$ cat src/rtl/mac_pkg.sv
// Shared definitions for the MAC accumulate stage: FSM state encoding and accumulator width.
package mac_pkg;

   typedef enum logic [1:0] {
      ST_IDLE = 2'd0,
      ST_ACC  = 2'd1,
      ST_HOLD = 2'd2
   } state_t;

   localparam int unsigned PROD_W_DEF  = 32;
   localparam int unsigned GUARD_W_DEF = 8;
   localparam int unsigned CNT_W_DEF   = 8;

   // Accumulator is the product width plus guard bits for headroom
   function automatic int unsigned acc_width(input int unsigned prod_w, input int unsigned guard_w);
      return prod_w + guard_w;
   endfunction

endpackage

$ cat src/rtl/adder_40bit.sv
// Ripple-free behavioural adder with carry-in/carry-out; W defaults to 40 bits.
module adder_40bit #(
   parameter int unsigned W = 40
) (
   input  logic [W-1:0] a,
   input  logic [W-1:0] b,
   input  logic         cin,
   output logic [W-1:0] sum,
   output logic         cout
);

   localparam int unsigned SW = W + 1;

   assign {cout, sum} = SW'(a) + SW'(b) + SW'(cin);

endmodule

$ cat src/rtl/mac_accumulator.sv
// Accumulate stage of the 16-bit MAC: sums a frame of len products and holds the
// result under a valid/ready handshake, stalling the product stream until it is taken.
module mac_accumulator
   import mac_pkg::*;
#(
   parameter  int unsigned PROD_W  = PROD_W_DEF,
   parameter  int unsigned GUARD_W = GUARD_W_DEF,
   parameter  int unsigned CNT_W   = CNT_W_DEF,
   localparam int unsigned ACC_W   = acc_width(PROD_W, GUARD_W)
) (
   input  logic              clk,
   input  logic              rst_n,
   input  logic              start,
   input  logic [CNT_W-1:0]  len,
   input  logic              prod_valid,
   input  logic [PROD_W-1:0] prod,
   output logic              prod_ready,
   output logic [ACC_W-1:0]  acc_out,
   output logic              acc_valid,
   input  logic              acc_ready,
   output logic              busy,
   output logic              overflow
);

   state_t             state, next_state;
   logic [CNT_W-1:0]   cnt, cnt_d;
   logic [ACC_W-1:0]   acc_d, sum;
   logic               ovf_d, cout, beat;
   logic               prod_ready_d, acc_valid_d, busy_d;

   assign beat = prod_valid & prod_ready;

   adder_40bit #(.W(ACC_W)) u_adder (
      .a    (acc_out),
      .b    (ACC_W'(prod)),
      .cin  (1'b0),
      .sum  (sum),
      .cout (cout)
   );

   // State, counter, accumulator and registered outputs
   always_ff @(posedge clk or negedge rst_n) begin
      if (!rst_n) begin
         state      <= ST_IDLE;
         cnt        <= '0;
         acc_out    <= '0;
         overflow   <= 1'b0;
         prod_ready <= 1'b0;
         acc_valid  <= 1'b0;
         busy       <= 1'b0;
      end else begin
         state      <= next_state;
         cnt        <= cnt_d;
         acc_out    <= acc_d;
         overflow   <= ovf_d;
         prod_ready <= prod_ready_d;
         acc_valid  <= acc_valid_d;
         busy       <= busy_d;
      end
   end

   // Next-state logic
   always_comb begin
      next_state = state;
      case (state)
         ST_IDLE: if (start) next_state = (len != '0) ? ST_ACC : ST_HOLD;
         ST_ACC:  if (beat && cnt == CNT_W'(1)) next_state = ST_HOLD;
         ST_HOLD: if (acc_valid && acc_ready) next_state = ST_IDLE;
         default: next_state = ST_IDLE;
      endcase
   end

   // Datapath and output next values; status outputs decode the next state so they are registered
   always_comb begin
      acc_d        = acc_out;
      ovf_d        = overflow;
      cnt_d        = cnt;
      prod_ready_d = (next_state == ST_ACC);
      acc_valid_d  = (next_state == ST_HOLD);
      busy_d       = (next_state != ST_IDLE);
      if (state == ST_IDLE && start) begin
         acc_d = '0;
         ovf_d = 1'b0;
         cnt_d = len;
      end else if (state == ST_ACC && beat) begin
         acc_d = sum;
         ovf_d = overflow | cout;
         cnt_d = cnt - CNT_W'(1);
      end
   end

endmodule
$ cat config.mk
export PLATFORM = ihp-sg13g2
export DESIGN_NAME = mac_accumulator
export DESIGN_NICKNAME = d
export VERILOG_FILES = /design/src/rtl/mac_pkg.sv /design/src/rtl/adder_40bit.sv /design/src/rtl/mac_accumulator.sv
export SDC_FILE = /design/constraint.sdc
export NUM_CORES = 1
export LEC_CHECK = 0
export BUFFER_PORTS_ARGS = -buffer_cell sg13g2_buf_4
export CAP_MARGIN = 15
export CORE_UTILIZATION = 25
export DETAILED_ROUTE_END_ITERATION = 8
export HOLD_SLACK_MARGIN = 0.12
export PLACE_DENSITY_LB_ADDON = 0.15
export SLEW_MARGIN = 20
export SYNTH_ARGS = -nofsm -noshare
export SYNTH_HDL_FRONTEND = slang
export SYNTH_SLANG_ARGS = --single-unit
export TNS_END_PERCENT = 20
$ cat constraint.sdc
create_clock -name clk -period 2.45 [get_ports clk]
set_clock_uncertainty 0.15 [all_clocks]
set_input_delay 0.6125 -clock clk [delete_from_list [all_inputs] [get_ports clk]]
set_output_delay 0.6125 -clock clk [all_outputs]
set_load 0.01 [all_outputs]
==> impl_metrics.env, run 1 <==
export IMPL_required_ps=2360
export IMPL_h_tree_depth=3
export IMPL_cp_cell_sequence="buf_4 -> a21o_1 -> a21oi_2 -> o21ai_1 -> a221oi_1 -> or3_1 -> nand4_1 -> buf_2 -> o21ai_1 -> nand4_1 -> buf_2 -> o21ai_1 -> xor2_1 -> a21oi_1 -> o21ai_1"
export IMPL_slew_viol_final=0
export IMPL_fanout_violations=0
export IMPL_vias_per_cell=5.83
export IMPL_crit_family="compound AO/OA/AOI/OAI gates"
export IMPL_design_core_area_mm2=0.0295
export IMPL_syn_cell_area_mm2=0.00755
export IMPL_netlist_instances=576
export IMPL_syn_to_final_growth_pct=27.5
export IMPL_setup_viol=3
export IMPL_drive_gt1_share_pct=17.4
export IMPL_fin_nets=794
export IMPL_die_height_um=209
export IMPL_violations="negative setup slack"
export IMPL_worstPathArrival_ps=2400
export IMPL_cts_tree="built"
export IMPL_yosysUniqueCellTypes=34
export IMPL_rows=45
export IMPL_numCtsBuffers=9
export IMPL_worstPathMaxFanout=4
export IMPL_cpPeakStageDelay_ps=220
export IMPL_dp_hpwl_mm=15.4
export IMPL_final_cell_count_no_fill=751
export IMPL_maxClockFrequency_mhz=402
export IMPL_grt_pass1_wl_mm=30.1
export IMPL_antenna_found_initial=0
export IMPL_clkLatencyLatePin_ps=180
export IMPL_ir_drop_v=0.00812
export IMPL_drcViolationCount=0
export IMPL_crit_buf_inv=3
export IMPL_place_congestion=0.495
export IMPL_ys_seq_area_share_pct=33.7
export IMPL_io_buffer_count=88
export IMPL_worst_pin_slew_ps=304
export IMPL_period_minus_slack_ps=2490
export IMPL_relSlewSlack_pct=87.9
export IMPL_drt_iter0_drc=177
export IMPL_grt_pass1_vias=4478
export IMPL_dpl_cell_count=723
export IMPL_fillerInstances=2023
export IMPL_die_area_mm2=0.0436
export IMPL_cts_sinks=52
export IMPL_hold_class="reg2reg"
export IMPL_path_clk_slew_ps=30
export IMPL_cts_root_buf="buf_8"
export IMPL_grt_max_degree=9
export IMPL_preCtsSetupSlack_ps=-310
export IMPL_p_per_area_mw_per_mm2=461
export IMPL_period_share_pct=102
export IMPL_crit_top_cell="o21ai_1"
export IMPL_post_route_util_pct=32.7
export IMPL_fp_dieW_um=209
export IMPL_yosys_warnings=1
export IMPL_via_count=4377
export IMPL_critPathSlowestCell="a221oi_1"
export IMPL_status="complete, but fails checks"
export IMPL_fin_ws_ps=-37.0
export IMPL_routedWlPerCell_um=25.7
export IMPL_startpoint_type="input pin"
export IMPL_hold_violations=0
export IMPL_critPathKind="in2reg"
export IMPL_synth_nets=621
export IMPL_postRouteAntennaNets=0
export IMPL_antenna_cells=0
export IMPL_avgSynthCellArea_um2=13.1
export IMPL_grt_overflow_total=0
export IMPL_nWellTaps=0
export IMPL_ioPinCount=89
export IMPL_fin_tns_setup_ps=-54.8
export IMPL_hold_slack_ps=144
export IMPL_clockBufferDepth=2
export IMPL_firstDrtPassIters=4
export IMPL_rsz0062_at_grt="true"
export IMPL_endpoint_kind="flip-flop"
export IMPL_yosys_register_bits=52
export IMPL_cts_hold_buf=0
export IMPL_drv_cap=0
export IMPL_finalWirelength_mm=19.3
export IMPL_p_leak_nw=1280
export IMPL_track_usage_pct=5.92
export IMPL_initial_core_util_pct=25.6
[what timing repair did]
action | 4_1_cts | 5_1_grt
pin swaps | 8 | 18
endpoints found under the hold margin | 0 | 0
resized for setup | 5 | 9
gates cloned | 0 | 0
setup buffers | 12 | 9
endpoints found under the setup margin | 9 | 26
[cell families (layout without fill, tap and decap cells)]
family / after synthesis / after routing / synth area share (%)
simple gates: 241 / 241 / 28.3
flops: 52 / 52 / 33.7
compound gates: 160 / 160 / 21.3
mux: 2 / 2 / 0.481
buf+inv: 75 / 250 / 7.33
xor+xnor: 46 / 46 / 8.84
[metrics by stage]
step	area (um^2)	power (mW)
2_1_floorplan	7550	3.07
3_3_place_gp	9200	3.86
3_5_place_dp	9200	3.89
4_1_cts	9540	4.46
5_1_grt	9630	4.77
6_report	9630	4.44
[where the power goes]
part,switching [mW],internal (mW)
Combinational,1.05,0.976
Clock,0.243,0.276
Sequential,0.280,1.61
Total,1.57,2.86
[cell usage in the layout (no fill, tap or decap), types with 17 or more instances in the layout]
cell type / n
buf_1: 107
buf_4: 86
o21ai_1: 77
nor2_1: 59
nand2_1: 55
dfrbpq_1: 52
inv_1: 36
a21oi_1: 33
xnor2_1: 31
and2_1: 21
a21o_1: 20
nor3_1: 17
[cells in the mapped netlist]
library cell   n  area (um^2)
nand2b_1      10         90.7
nand4_1        5         54.4
xnor2_1       31          450
nor2_1        61          443
buf_1         34          247
and2_1        22          200
or3_2          2         29.0
buf_8          2         47.2
a22oi_1       16          174
a21o_1        20          254
nand2_2        1         10.9
nor3_2         2         32.7
inv_1         32          174
buf_4          4         58.1
a21oi_1       37          336
buf_2          3         27.2
nor4_2         3         65.3
mux2_1         2         36.3
nand3_1       14          127
nand2_1       55          399
o21ai_1       77          699
nor2b_1        5         45.4
nor3_1        18          163
and3_1         8          102
xor2_1        15          218
or2_1         11         99.8
nor4_1        10          109
or3_1          7         88.9
or2_2          4         43.5
dfrbpq_1      52         2550
a221oi_1       8          116
nand3b_1       2         25.4
a21oi_2        2         29.0
and2_2         1         10.9
[cell type report]
class | instances | area (um^2) | share of cell area [%]
multi-input cells | 449 | 4490 | 46.6
flip-flops and latches | 52 | 2550 | 26.5
repair buffers | 205 | 2180 | 22.7
clock buffers | 9 | 212 | 2.20
inverters | 32 | 174 | 1.81
clock inverters | 4 | 21.8 | 0.226
[path summary, 6_finish.rpt]
path,endpoint,slack (ps),startpoint,cells after the start
setup reg to reg,acc_out[29],190,acc_out[2],14
min in group asynchronous,acc_out[11],500,rst_n,1
max in group asynchronous,acc_out[27],1120,rst_n,3
hold / removal,cnt[6],140,cnt[6],2
hold reg to reg,cnt[6],140,cnt[6],2
setup / recovery,acc_out[29],-40,prod[2],15
[worst register-to-register path, delay by kind of cell (launching register included)]
family / cells / stage delay (ps)
AO/OA/AOI/OAI: 8 / 930
AND/OR/NAND/NOR: 3 / 420
buffers and inverters: 2 / 260
flip-flops: 1 / 230
XOR/XNOR: 1 / 160
[state kept, by name, summed over array words and instances, names as in the netlist]
name and count:
state 1, busy 1, acc_valid 1, cnt 8, acc_out 40, overflow 1
[metal layers]
metal | up-vias | wire length (um) | GRT usage (%)
Metal1 | 2345 | - | -
Metal2 | 1960 | 10100 | 14.2
Metal3 | 68 | 8970 | 9.90
Metal4 | 4 | 271 | 0
Metal5 | - | 17 | 0
Note: power is estimated with default switching activity, not from simulation.
==> run 2, diff against run 1 <==
CAP_MARGIN = 20   (was 15)
SKIP_CTS_REPAIR_TIMING = 1   (was unset)
==> impl_metrics.env, run 2 (synthesized netlist as in run 1, its figures left out) <==
export IMPL_place_congestion=0.495
export IMPL_cpPeakStageDelay_ps=220
export IMPL_cts_root_buf="buf_8"
export IMPL_routedWlPerCell_um=25.8
export IMPL_rows=45
export IMPL_finalWirelength_mm=19.2
export IMPL_cts_tree="built"
export IMPL_setup_viol=2
export IMPL_hold_class="reg2reg"
export IMPL_via_count=4344
export IMPL_required_ps=2370
export IMPL_grt_pass1_wl_mm=29.8
export IMPL_grt_overflow_total=0
export IMPL_cts_sinks=52
export IMPL_grt_pass1_vias=4431
export IMPL_layout_commonest_cell="buf_1"
export IMPL_slew_viol_final=0
export IMPL_crit_start="prod[13]"
export IMPL_reg_top3="acc_out (40), cnt (8)"
export IMPL_track_usage_pct=5.89
export IMPL_dpl_instance_area_mm2=0.00920
export IMPL_critPathKind="in2reg"
export IMPL_maxClockFrequency_mhz=404
export IMPL_ir_drop_v=0.00816
export IMPL_status="complete, but fails checks"
export IMPL_p_per_area_mw_per_mm2=462
export IMPL_r2r_start="acc_out[2]"
export IMPL_endpoint="acc_out[39]"
export IMPL_clockBufferDepth=2
export IMPL_antenna_cells=0
export IMPL_design_core_area_mm2=0.0295
export IMPL_top_register="acc_out"
export IMPL_hold_violations=0
export IMPL_rsz0062_at_grt="true"
export IMPL_vias_per_cell=5.85
export IMPL_r2r_slack_ps=210
export IMPL_firstDrtPassIters=4
export IMPL_path_clk_slew_ps=30
export IMPL_antenna_found_initial=0
export IMPL_drv_cap=0
export IMPL_nWellTaps=0
export IMPL_clkLatencyLatePin_ps=180
export IMPL_numCtsBuffers=9
export IMPL_final_area_mm2=0.00955
export IMPL_ioPinCount=89
export IMPL_endpoint_kind="flip-flop"
export IMPL_drcViolationCount=0
export IMPL_dp_hpwl_mm=15.4
export IMPL_fanout_violations=0
export IMPL_die_area_mm2=0.0436
export IMPL_p_leak_nw=1290
export IMPL_cp_cell_sequence="buf_16 -> xnor2_1 -> nor4_2 -> and3_2 -> nand3_1 -> or3_1 -> nand4_1 -> buf_2 -> o21ai_1 -> nand4_1 -> buf_2 -> o21ai_1 -> and2_2 -> nor4_2 -> mux2_1"
export IMPL_fin_nets=786
export IMPL_post_route_util_pct=32.4
export IMPL_violations="negative setup slack"
export IMPL_syn_to_final_growth_pct=26.5
export IMPL_relSlewSlack_pct=87.7
export IMPL_die_height_um=209
export IMPL_critPathSlowestCell="and3_2"
export IMPL_largest_reg_flops=40
export IMPL_worst_pin_slew_ps=308
export IMPL_initial_core_util_pct=25.6
export IMPL_reg2reg_depth=15
export IMPL_drt_iter0_drc=177
export IMPL_mostFrequentLayoutCells="buf_1 (97), buf_4 (87), o21ai_1 (77)"
export IMPL_period_minus_slack_ps=2470
export IMPL_grt_max_degree=9
export IMPL_io_buffer_count=88
export IMPL_postRouteAntennaNets=0
export IMPL_r2r_end="acc_out[29]"
export IMPL_period_share_pct=101
export IMPL_startpoint_type="input pin"
export IMPL_fp_dieW_um=209
export IMPL_worstPathArrival_ps=2390
export IMPL_h_tree_depth=3
export IMPL_fin_ws_ps=-23.5
export IMPL_worstPathMaxFanout=5
export IMPL_drive_gt1_share_pct=17.5
[run 2: changes by cell type in the layout (fill, tap and decap cells not counted), moves of 2 or more]
cell and change:
buf_1 -10, a21oi_1 +2, buf_2 +2, a21oi_2 -2
[run 2: cell type report]
cell class,instances,area (um^2)
Sequential cell,52,2550
Timing Repair Buffer,197,2120
Clock inverter,4,21.8
Multi-Input combinational cell,449,4470
Fill cell,2022,19900
Clock buffer,9,212
Inverter,32,174
[run 2: power breakdown]
part           total [mW]  switching, mW  internal, mW
clock               0.517          0.240         0.276
sequential           1.89          0.279          1.61
combinational        2.00           1.04         0.967
[run 2: worst min-delay path by stage]
stage	startpoint	endpoint	slack [ps]	cells past startpoint
floorplan	cnt[6]	cnt[6]	110	2
CTS	cnt[6]	cnt[6]	150	2
global route	cnt[6]	cnt[6]	170	2
global placement	cnt[6]	cnt[6]	120	2
detailed placement	cnt[6]	cnt[6]	150	2
finish	cnt[6]	cnt[6]	140	2
[run 2: critical path: cells and delay by family]
kind,cells,cell delay [ps]
simple gates,8,1120
buf+inv,3,240
mux,1,200
compound gates,2,120
xor+xnor,1,100
[run 2: routing by layer]
layer,share of wire (%),wire (um),global-route usage (%),vias up
Metal1,-,-,-,2330
Metal2,52,9930,14.1,1946
Metal3,46,8910,9.86,68
Metal4,1.7,325,0,0
Metal5,0,0,0,-
[run 2: through the flow]
stage | power [mW] | setup slack, ps | hold slack [ps] | TNS, ps | std cells
3_3_place_gp | 3.86 | -214 | 124 | -3400 | 723
3_5_place_dp | 3.89 | -310 | 145 | -5060 | 723
5_1_grt | 4.75 | -174 | 169 | -1820 | 743
6_report | 4.41 | -23.5 | 144 | -41.3 | 743
2_1_floorplan | 3.07 | -67.5 | 111 | -86.1 | 576
4_1_cts | 4.43 | -104 | 155 | -502 | 736
==> run 3, diff against run 2 <==
REMOVE_ABC_BUFFERS = 1   (was unset)
SYNTH_HIERARCHICAL = 1   (was unset)
==> impl_metrics.env, run 3 <==
export IMPL_grt_overflow_total=0
export IMPL_clkLatencyLatePin_ps=190
export IMPL_endpoint_kind="flip-flop"
export IMPL_setup_viol=16
export IMPL_rows=48
export IMPL_yosys_register_bits=52
export IMPL_critPathKind="in2reg"
export IMPL_numCtsBuffers=9
export IMPL_min_from="cnt[7]"
export IMPL_design_core_area_mm2=0.0334
export IMPL_clockBufferDepth=2
export IMPL_worst_pin_slew_ps=293
export IMPL_r2r_end="acc_out[4]"
export IMPL_syn_cell_area_mm2=0.00853
export IMPL_worstPathArrival_ps=2870
export IMPL_yosys_warnings=4
export IMPL_die_height_um=220
export IMPL_p_per_area_mw_per_mm2=510
export IMPL_drv_cap=0
export IMPL_status="complete, but fails checks"
export IMPL_worstPathMaxFanout=2
export IMPL_cts_sinks=52
export IMPL_io_buffer_count=88
export IMPL_syn_to_final_growth_pct=31.2
export IMPL_grt_pass1_vias=5106
export IMPL_top_register="acc_out"
export IMPL_r2r_start="acc_out[1]"
export IMPL_fp_dieW_um=220
export IMPL_finalWirelength_mm=21.4
export IMPL_vias_per_cell=5.59
export IMPL_h_tree_depth=3
export IMPL_ys_seq_area_share_pct=29.9
export IMPL_post_route_util_pct=33.5
export IMPL_synthTopCellsByArea="dfrbpq_1 (30%), a21o_1 (9.7%), xnor2_1 (7.5%), and2_1 (6.1%), xor2_1 (5.6%)"
export IMPL_initial_core_util_pct=25.5
export IMPL_synth_largest_area_cell="dfrbpq_1"
export IMPL_place_congestion=0.511
export IMPL_die_area_mm2=0.0483
export IMPL_fanout_violations=0
export IMPL_via_count=5024
export IMPL_hold_class="reg2reg"
export IMPL_mostFrequentLayoutCells="buf_1 (168), buf_4 (87), a21o_1 (65)"
export IMPL_maxClockFrequency_mhz=339
export IMPL_track_usage_pct=5.85
export IMPL_fin_nets=941
export IMPL_antenna_cells=0
export IMPL_period_minus_slack_ps=2950
export IMPL_largest_reg_flops=40
export IMPL_slew_viol_final=0
export IMPL_routedWlPerCell_um=23.8
export IMPL_nWellTaps=0
export IMPL_metal4_length_um=587
export IMPL_whs_path_depth=2
export IMPL_period_share_pct=120
export IMPL_grt_max_degree=11
export IMPL_dp_hpwl_mm=17.2
export IMPL_avgSynthCellArea_um2=13.7
export IMPL_violations="negative setup slack"
export IMPL_relSlewSlack_pct=88.3
export IMPL_ir_drop_v=0.00763
export IMPL_cts_root_buf="buf_8"
export IMPL_ys_top_cells_by_count="a21o_1 (65), and2_1 (57), dfrbpq_1 (52), o21ai_1 (50), nor2_1 (45)"
export IMPL_hold_path_end="cnt[7]"
export IMPL_cts_tree="built"
export IMPL_hold_violations=0
export IMPL_metal3_length_mm=9.65
export IMPL_drive_gt1_share_pct=14.5
export IMPL_grt_pass1_wl_mm=32.7
export IMPL_required_ps=2370
export IMPL_fin_ws_ps=-497
export IMPL_drt_iter0_drc=234
export IMPL_p_leak_nw=1440
export IMPL_postRouteAntennaNets=0
export IMPL_netlist_instances=625
export IMPL_firstDrtPassIters=4
export IMPL_path_clk_slew_ps=30
export IMPL_p_total_mw=5.71
export IMPL_reg_top3="acc_out (40), cnt (8)"
export IMPL_reg2reg_depth=27
export IMPL_synth_most_common_cell="a21o_1"
export IMPL_startpoint_type="input pin"
export IMPL_wl_metal2_mm=11.1
export IMPL_r2r_slack_ps=-190
export IMPL_yosysUniqueCellTypes=35
export IMPL_drcViolationCount=0
export IMPL_synthFlopType="dfrbpq_1"
export IMPL_rsz0062_at_grt="true"
export IMPL_layout_commonest_cell="buf_1"
export IMPL_synth_top_area_share_pct=29.9
export IMPL_antenna_found_initial=0
export IMPL_ioPinCount=89
-- run 3: per-layer routing --
metal   global-route usage (%)  share of wire [%]  vias to the layer above
Metal1                       -                  -                     2700
Metal2                    14.2                 52                     2226
Metal3                    9.62                 45                       98
Metal4                       0                2.7                        0
Metal5                       0                  0                        -
-- run 3: cell type report --
type | instances | area (um^2)
Tie cell | 33 | 240
Multi-Input combinational cell | 498 | 5320
Clock buffer | 9 | 212
Clock inverter | 4 | 21.8
Inverter | 29 | 158
Timing Repair Buffer | 273 | 2700
Fill cell | 2262 | 22200
Sequential cell | 52 | 2550
-- run 3: cells by family (layout without fill, tap and decap cells) --
logic type | count (synthesis) | count (layout) | synth area share [%]
other | 1 | 33 | 0.0851
flip-flops | 52 | 52 | 29.9
buffers and inverters | 74 | 315 | 8.12
AO/OA/AOI/OAI | 179 | 179 | 22.9
AND/OR/NAND/NOR | 240 | 240 | 25.5
multiplexers | 2 | 2 | 0.425
XOR/XNOR | 77 | 77 | 13.1
-- run 3: power breakdown --
| group | internal [mW] | switching (mW) | total, mW |
|---|---|---|---|
| logic | 1.66 | 1.51 | 3.17 |
| clock network | 0.276 | 0.234 | 0.511 |
| registers | 1.72 | 0.305 | 2.03 |
-- run 3: worst max path at each step --
stage	start	end	slack, ps	cells after the start
after floorplan	prod[10]	acc_out[38]	-450	14
after global placement	prod[7]	acc_out[38]	-580	16
after detailed placement	prod[7]	acc_out[37]	-630	16
after CTS	prod[7]	acc_out[37]	-430	16
after global routing	prod[0]	acc_out[4]	-650	28
final	prod[0]	acc_out[4]	-500	28
-- run 3: worst max-delay path, stage by stage --
cell and delay [ps]:
buf_16 60, o21ai_1 130, nand2_2 90, a221oi_1 160, buf_2 120, buf_1 70, buf_1 60, buf_1 60
buf_1 60, buf_1 70, buf_1 80, buf_1 90, buf_1 80, buf_1 70, buf_1 60, buf_1 60
buf_1 70, buf_1 80, buf_1 70, buf_1 80, buf_1 80, buf_1 70, buf_1 70, buf_1 80
buf_2 80, xnor2_1 90, and2_1 90, a21o_1 60
-- run 3: metrics by stage --
| step | setup slack (ps) | cells | hold slack, ps | cell area (um^2) | TNS, ps |
|---|---|---|---|---|---|
| floorplan | -454 | 612 | 122 | 8230 | -3250 |
| global placement | -579 | 855 | 137 | 10700 | -7610 |
| detailed placement | -629 | 855 | 138 | 10700 | -8430 |
| CTS | -426 | 868 | 149 | 10900 | -4250 |
| global route | -648 | 898 | 171 | 11200 | -6670 |
| finish | -497 | 898 | 148 | 11200 | -4070 |
